===== src/rtl/cpu_mem_responder.sv =====
// cpu_mem_responder: memory-side responder for the CPU's byte-wide bus.
//   - Program/data RAM, filled by a boot loader while the CPU is held in reset.
//   - Memory-mapped TX FIFO that the CPU fills and an outside sink drains.
// Optional build macro: CPU_MEM_RESP_CYCLE_CNT_EN adds a 32-bit RUN-cycle
// counter, readable bytewise at IO_BASE+4..+7.
// Ports:
//   clk, reset          clock; asynchronous active-low reset
//   address             CPU bus address (RAM below MEM_BYTES, I/O at IO_BASE)
//   write_data_mem      CPU store byte, writeBack = store strobe
//   read_data           combinational read byte for the current address
//   cpu_reset           active-high reset for the CPU (held until RUN)
//   load_valid/byte/last, load_ready   boot byte stream
//   tx_valid/data, tx_ready            TX FIFO head towards the byte sink
module cpu_mem_responder #(
  parameter int          MEM_BYTES  = 256,
  parameter int          ADDR_W     = 8,
  parameter int          FIFO_DEPTH = 8,
  parameter logic [31:0] IO_BASE    = 32'hFFFF_FF00
) (
  input  logic        clk,
  input  logic        reset,
  input  logic [31:0] address,
  input  logic [7:0]  write_data_mem,
  input  logic        writeBack,
  output logic [7:0]  read_data,
  output logic        cpu_reset,
  input  logic        load_valid,
  input  logic [7:0]  load_byte,
  input  logic        load_last,
  output logic        load_ready,
  output logic        tx_valid,
  output logic [7:0]  tx_data,
  input  logic        tx_ready
);
  localparam int PW = $clog2(FIFO_DEPTH);
  localparam int CW = PW + 1;

  typedef enum logic [1:0] {S_LOAD, S_RELEASE, S_RUN} state_e;

  state_e              state_q, state_d;
  logic [ADDR_W-1:0]   ptr_q, ptr_d;
  logic                load_we;

  logic [7:0]          mem [MEM_BYTES];
  logic [7:0]          fifo [FIFO_DEPTH];
  logic [PW-1:0]       rd_q, rd_d, wr_q, wr_d;
  logic [CW-1:0]       cnt_q, cnt_d, free;
  logic                ovf_q, ovf_d;

  logic                is_run, ram_sel, cpu_we;
  logic                empty, full, pop, push, push_ok;
  logic [31:0]         off;

  // ---------------- boot sequencing ----------------
  always_comb begin
    state_d = state_q;
    ptr_d   = ptr_q;
    load_we = 1'b0;
    case (state_q)
      S_LOAD: begin
        if (load_valid) begin
          load_we = 1'b1;
          ptr_d   = ptr_q + 1'b1;
          if (load_last || ptr_q == ADDR_W'(MEM_BYTES - 1)) state_d = S_RELEASE;
        end
      end
      // One extra reset cycle so the CPU sees a reset edge after the last byte.
      S_RELEASE: state_d = S_RUN;
      S_RUN:     state_d = S_RUN;
      default:   state_d = S_LOAD;
    endcase
  end

  always_ff @(posedge clk or negedge reset) begin
    if (!reset) begin
      state_q <= S_LOAD;
      ptr_q   <= '0;
    end else begin
      state_q <= state_d;
      ptr_q   <= ptr_d;
    end
  end

  assign is_run     = (state_q == S_RUN);
  assign cpu_reset  = !is_run;
  assign load_ready = (state_q == S_LOAD);

  // ---------------- RAM ----------------
  assign ram_sel = (address < 32'(MEM_BYTES));
  assign cpu_we  = is_run && writeBack && ram_sel;

  // Loader and CPU writes are mutually exclusive by state; contents survive reset.
  always_ff @(posedge clk) begin
    if (load_we)     mem[ptr_q]                 <= load_byte;
    else if (cpu_we) mem[address[ADDR_W-1:0]]   <= write_data_mem;
  end

  // ---------------- TX FIFO ----------------
  assign empty    = (cnt_q == '0);
  assign full     = (cnt_q == CW'(FIFO_DEPTH));
  assign tx_valid = !empty;
  assign tx_data  = empty ? 8'h00 : fifo[rd_q];
  assign pop      = tx_valid && tx_ready;
  assign push     = is_run && writeBack && (address == IO_BASE);
  // A same-cycle pop frees the slot, so a full FIFO still takes the push.
  assign push_ok  = push && (!full || pop);
  assign free     = CW'(FIFO_DEPTH) - cnt_q;

  always_comb begin
    rd_d  = rd_q + PW'(pop);
    wr_d  = wr_q + PW'(push_ok);
    cnt_d = cnt_q + CW'(push_ok) - CW'(pop);
    ovf_d = ovf_q || (push && !push_ok);
  end

  always_ff @(posedge clk or negedge reset) begin
    if (!reset) begin
      rd_q  <= '0;
      wr_q  <= '0;
      cnt_q <= '0;
      ovf_q <= 1'b0;
    end else begin
      rd_q  <= rd_d;
      wr_q  <= wr_d;
      cnt_q <= cnt_d;
      ovf_q <= ovf_d;
    end
  end

  always_ff @(posedge clk) begin
    if (push_ok) fifo[wr_q] <= write_data_mem;
  end

`ifdef CPU_MEM_RESP_CYCLE_CNT_EN
  // ---------------- RUN-cycle counter ----------------
  logic [31:0] cyc_q, cyc_d;
  always_comb cyc_d = is_run ? cyc_q + 32'd1 : cyc_q;
  always_ff @(posedge clk or negedge reset) begin
    if (!reset) cyc_q <= '0;
    else        cyc_q <= cyc_d;
  end
`endif

  // ---------------- read mux ----------------
  assign off = address - IO_BASE;

  always_comb begin
    read_data = 8'h00;
    if (ram_sel)          read_data = mem[address[ADDR_W-1:0]];
    else if (off == 32'd0) read_data = {5'b0, ovf_q, full, empty};
    else if (off == 32'd1) read_data = 8'(free);
`ifdef CPU_MEM_RESP_CYCLE_CNT_EN
    else if (off >= 32'd4 && off <= 32'd7) read_data = cyc_q[8*off[1:0] +: 8];
`endif
  end
endmodule

===== config.mk =====
export PLATFORM = ihp-sg13g2
export DESIGN_NAME = cpu_mem_responder
export DESIGN_NICKNAME = d
export VERILOG_FILES = /design/src/rtl/cpu_mem_responder.sv
export SDC_FILE = /design/constraint.sdc
export NUM_CORES = 2
export LEC_CHECK = 0
export BUFFER_PORTS_ARGS = -buffer_cell sg13g2_buf_4
export CAP_MARGIN = 10
export CORE_MARGIN = 25
export CORE_UTILIZATION = 50
export DETAILED_ROUTE_END_ITERATION = 10
export PLACE_DENSITY_LB_ADDON = 0.12
export REMOVE_ABC_BUFFERS = 1
export SYNTH_ARGS = -nofsm -noshare
export SYNTH_HDL_FRONTEND = slang
export SYNTH_SLANG_ARGS = --single-unit

===== constraint.sdc =====
create_clock -name clk -period 2 [get_ports clk]
set_input_delay 0.2 -clock clk [delete_from_list [all_inputs] [get_ports clk]]
set_output_delay 0.2 -clock clk [all_outputs]
set_load 0.02 [all_outputs]

==> impl_metrics.env <==
export IMPL_n_tap_cell=0
export IMPL_cts_buffers_inserted=348
export IMPL_initialDrtViolationCount=3188
export IMPL_top_level_ports=73
export IMPL_worst_max_slew_margin_expressed_relative_to_the_limit_pct=78.27
export IMPL_via_count_of_the_first_global_routing_pass=67620
export IMPL_internal_power_w=0.09376
export IMPL_grt_antenna_before_repair=4
export IMPL_fmax_mhz=378.8
export IMPL_minimum_clock_period_after_layout_ps=2640
export IMPL_num_vias=61720
export IMPL_final_common_cell="sg13g2_mux2_1"
export IMPL_critical_path_top_delay_family="compound AO/OA/AOI/OAI gates"
export IMPL_cts_path_max_buffers=4
export IMPL_min_delay_path_class="in2reg"
export IMPL_cts_sinks=2133
export IMPL_flow_area_growth_from_synthesis_pct=23.97
export IMPL_critical_path_slowest_cell="sg13g2_a22oi_1"
export IMPL_drt_antenna_violating_nets=0
export IMPL_row_count=162
export IMPL_floorplan_initialDensity_pct=50.34
export IMPL_layout_cells_most_common_list="2211 x sg13g2_mux2_1, 2119 x sg13g2_dfrbpq_1, 2112 x sg13g2_tiehi"
export IMPL_setup_total_negative_slack_ps=-3881
export IMPL_clock_power_share_pct=36.9
export IMPL_clk_latency_ps=480
export IMPL_leakagePower_nw=10840
export IMPL_hold_slack_ps=196.7
export IMPL_detailroute_wirelength_metal3_um=198400
export IMPL_wl_um=422900
export IMPL_cp_arrival_ps=2440
export IMPL_dieHeight_um=665.7
export IMPL_drc=0
export IMPL_preCtsSetupSlack_ps=-1049
export IMPL_globalRoute_totalOverflow=0
export IMPL_min_period_over_period_pct=132.0
export IMPL_timing_critical_path_slowest_cell_delay_ps=390
export IMPL_metal4_wirelength_from_detailed_routing_um=8881
export IMPL_clock_root_buffer="sg13g2_buf_16"
export IMPL_cts_clk_slew_worst_paths_ps=20
export IMPL_synth_area_um2=189600
export IMPL_critical_path_n_buffers_inverters=3
export IMPL_violations="max-fanout violations, negative setup slack"
export IMPL_outcome="finished, violations left"
export IMPL_timing_worst_slew_pin_value_ps=544.8
export IMPL_report_power_total_w=0.1126
export IMPL_vdd_drop_max_v=0.01725
export IMPL_wire_length_of_the_first_global_routing_pass_um=595600
export IMPL_routedWlPerCell_um=41.95
export IMPL_yosys_register_bits=2133
export IMPL_power_density_nw_per_um2=479.2
export IMPL_first_drt_pass_iteration_count=5
export IMPL_grt_setup_unrepaired="yes"
export IMPL_total_die_area_um2=443200
export IMPL_num_nets_final=10110
export IMPL_final_core_util_pct=62.41
export IMPL_cp_max_fo=2
export IMPL_gr_usage_all_layers_pct=11.96
export IMPL_finalSetupViolCount=8
export IMPL_grt_max_degree=17
export IMPL_kind_of_end_point_of_the_critical_path="output pin"
export IMPL_die_x_um=665.7
export IMPL_port_buffers=72
export IMPL_globalplace_congestion=0.5402
export IMPL_crit_top_cell="sg13g2_a22oi_1"
export IMPL_critical_path_cell_chain="mux4_1, a22oi_1, nand3_1, a22oi_1, buf_4, or4_1, o21ai_1, buf_2, buf_8"
export IMPL_net_switching_power_w=0.01884
export IMPL_power_share_switching_pct=16.73
export IMPL_final_hold_viol_count=0
export IMPL_tritoncts="built"
export IMPL_synth_distinct_cells=42
export IMPL_required_ps=1800
export IMPL_dp_final_hpwl_um=322100
export IMPL_yosys_most_used_dff="sg13g2_dfrbpq_1"
export IMPL_cts_htree_levels=6
export IMPL_synth_yosys_warnings=1
export IMPL_antennaDiodeCount=0
export IMPL_max_cap_viol_count=0
export IMPL_routed_via_density=6.121
export IMPL_share_seq_of_total_power_pct=55.0
export IMPL_critPathKind="reg2out"
export IMPL_final_critical_path_setup_slack_ps=-639.8
export IMPL_fanout_violations=1
export IMPL_avgSynthCellArea_um2=28.13
export IMPL_synth_seq_area_share_pct=55.13
export IMPL_wirelength_metal2_um=214800
export IMPL_start_kind="flop"
export IMPL_combPwrFrac_pct=8.2
export IMPL_timing_clock_skew_ps=24.43
export IMPL_post_route_cells_drive_above_1_share_pct=19.18
export IMPL_slew_violations=0
export IMPL_core_um2=376500
export IMPL_syn_inst_count=6738
==> power by group through the flow <==
stage	registers [W]	clock network (W)	logic, W
2_1_floorplan	0.0621	0	0.00460
3_3_place_gp	0.0623	0	0.00880
3_5_place_dp	0.0624	0	0.00888
4_1_cts	0.0619	0.0416	0.00905
5_1_grt	0.0620	0.0432	0.00978
6_report	0.0619	0.0415	0.00920
==> cell usage after synthesis, types with 2 or more instances <==
| cell | number | area, µm² |
|---|---|---|
| sg13g2_dfrbpq_1 | 2133 | 104500 |
| sg13g2_buf_4 | 272 | 3948 |
| sg13g2_nor4_2 | 4 | 87.09 |
| sg13g2_mux4_1 | 566 | 21570 |
| sg13g2_a221oi_1 | 15 | 217.7 |
| sg13g2_buf_8 | 297 | 7005 |
| sg13g2_or4_1 | 4 | 58.06 |
| sg13g2_xnor2_1 | 14 | 203.2 |
| sg13g2_inv_1 | 25 | 136.1 |
| sg13g2_nand3_1 | 37 | 335.7 |
| sg13g2_nand3b_1 | 5 | 63.50 |
| sg13g2_nand4_1 | 26 | 283.0 |
| sg13g2_buf_2 | 190 | 1724 |
| sg13g2_and3_1 | 4 | 50.80 |
| sg13g2_or2_1 | 17 | 154.2 |
| sg13g2_and4_1 | 5 | 72.58 |
| sg13g2_o21ai_1 | 73 | 662.3 |
| sg13g2_a21o_1 | 7 | 88.91 |
| sg13g2_and2_1 | 21 | 190.5 |
| sg13g2_nand2_1 | 90 | 653.2 |
| sg13g2_a21oi_1 | 52 | 471.7 |
| sg13g2_nor2_1 | 96 | 696.7 |
| sg13g2_nor2_2 | 160 | 1742 |
| sg13g2_nor4_1 | 20 | 217.7 |
| sg13g2_mux2_1 | 2214 | 40170 |
| sg13g2_nand2b_1 | 54 | 489.9 |
| sg13g2_a21oi_2 | 8 | 116.1 |
| sg13g2_buf_1 | 67 | 486.3 |
| sg13g2_nand2b_2 | 11 | 159.7 |
| sg13g2_nor3_2 | 5 | 81.65 |
| sg13g2_xor2_1 | 3 | 43.55 |
| sg13g2_a22oi_1 | 75 | 813.6 |
| sg13g2_nor3_1 | 32 | 290.3 |
| sg13g2_and2_2 | 2 | 21.77 |
| sg13g2_nor2b_1 | 25 | 226.8 |
| sg13g2_buf_16 | 10 | 453.6 |
| sg13g2_nand2_2 | 94 | 1023 |
==> worst min-delay path, cell delays in order <==
cell and delay [ps]:
sg13g2_buf_4 60, sg13g2_buf_1 200, sg13g2_mux2_1 170
==> final timing paths <==
| kind | startpoint | to | slack [ps] | cells after the start |
|---|---|---|---|---|
| hold reg to reg | state_q[1] | state_q[1] | 280 | 1 |
| min in group asynchronous | reset | cnt_q[0] | 330 | 2 |
| setup / recovery | mem[6][0] | read_data[0] | -640 | 9 |
| hold / removal | write_data_mem[7] | fifo[3][7] | 200 | 3 |
| setup reg to reg | state_q[0] | mem[133][0] | 40 | 13 |
| max in group asynchronous | reset | ptr_q[0] | 1310 | 3 |
==> per-stage QoR <==
step	instance area, µm²	instances
2_1_floorplan	191300	8013
3_3_place_gp	216200	9640
3_5_place_dp	216200	9642
4_1_cts	234600	10070
5_1_grt	235000	10080
6_report	235000	10080
==> sequential cells by signal, indices dropped and copies added, names as in the netlist <==
name and flops:
cnt_q 4, fifo 64, state_q 2, ovf_q 1
rd_q 3, mem 2048, wr_q 3, ptr_q 8
==> routing by layer <==
metal | part of all wire [%] | track usage (%)
Metal2 | 51 | 27.37
Metal3 | 47 | 20.63
Metal4 | 2.1 | 0.3126
Metal5 | 0.21 | 0.07403
==> area by class of cell <==
cell class	count	area (µm²)
inverters	26	147.0
multi-input cells	3742	71470
tie cells	2112	15330
repair buffers	1688	26230
fillers	16930	141500
flip-flops and latches	2133	104500
clock buffers	382	17310
==> cell families (layout without fill, tap and decap cells) <==
logic type,Yosys count,in the layout,synth area share (%)
mux,2780,2780,32.57
flops,2133,2133,55.13
buf+inv,862,2096,7.260
simple gates,715,715,3.658
compound gates,230,230,1.251
xor+xnor,17,17,0.1302
other cells,1,2112,0.003829
==> what timing repair did <==
| action | CTS | global route |
|---|---|---|
| setup buffers | 35 | 17 |
| hold buffers | 10 | 0 |
| endpoints found under the hold margin | 25 | 0 |
| gates resized for setup | 63 | 44 |
| setup endpoints to repair | 286 | 804 |
| pin swaps | 39 | 27 |
(Power assumes the default switching activity.)
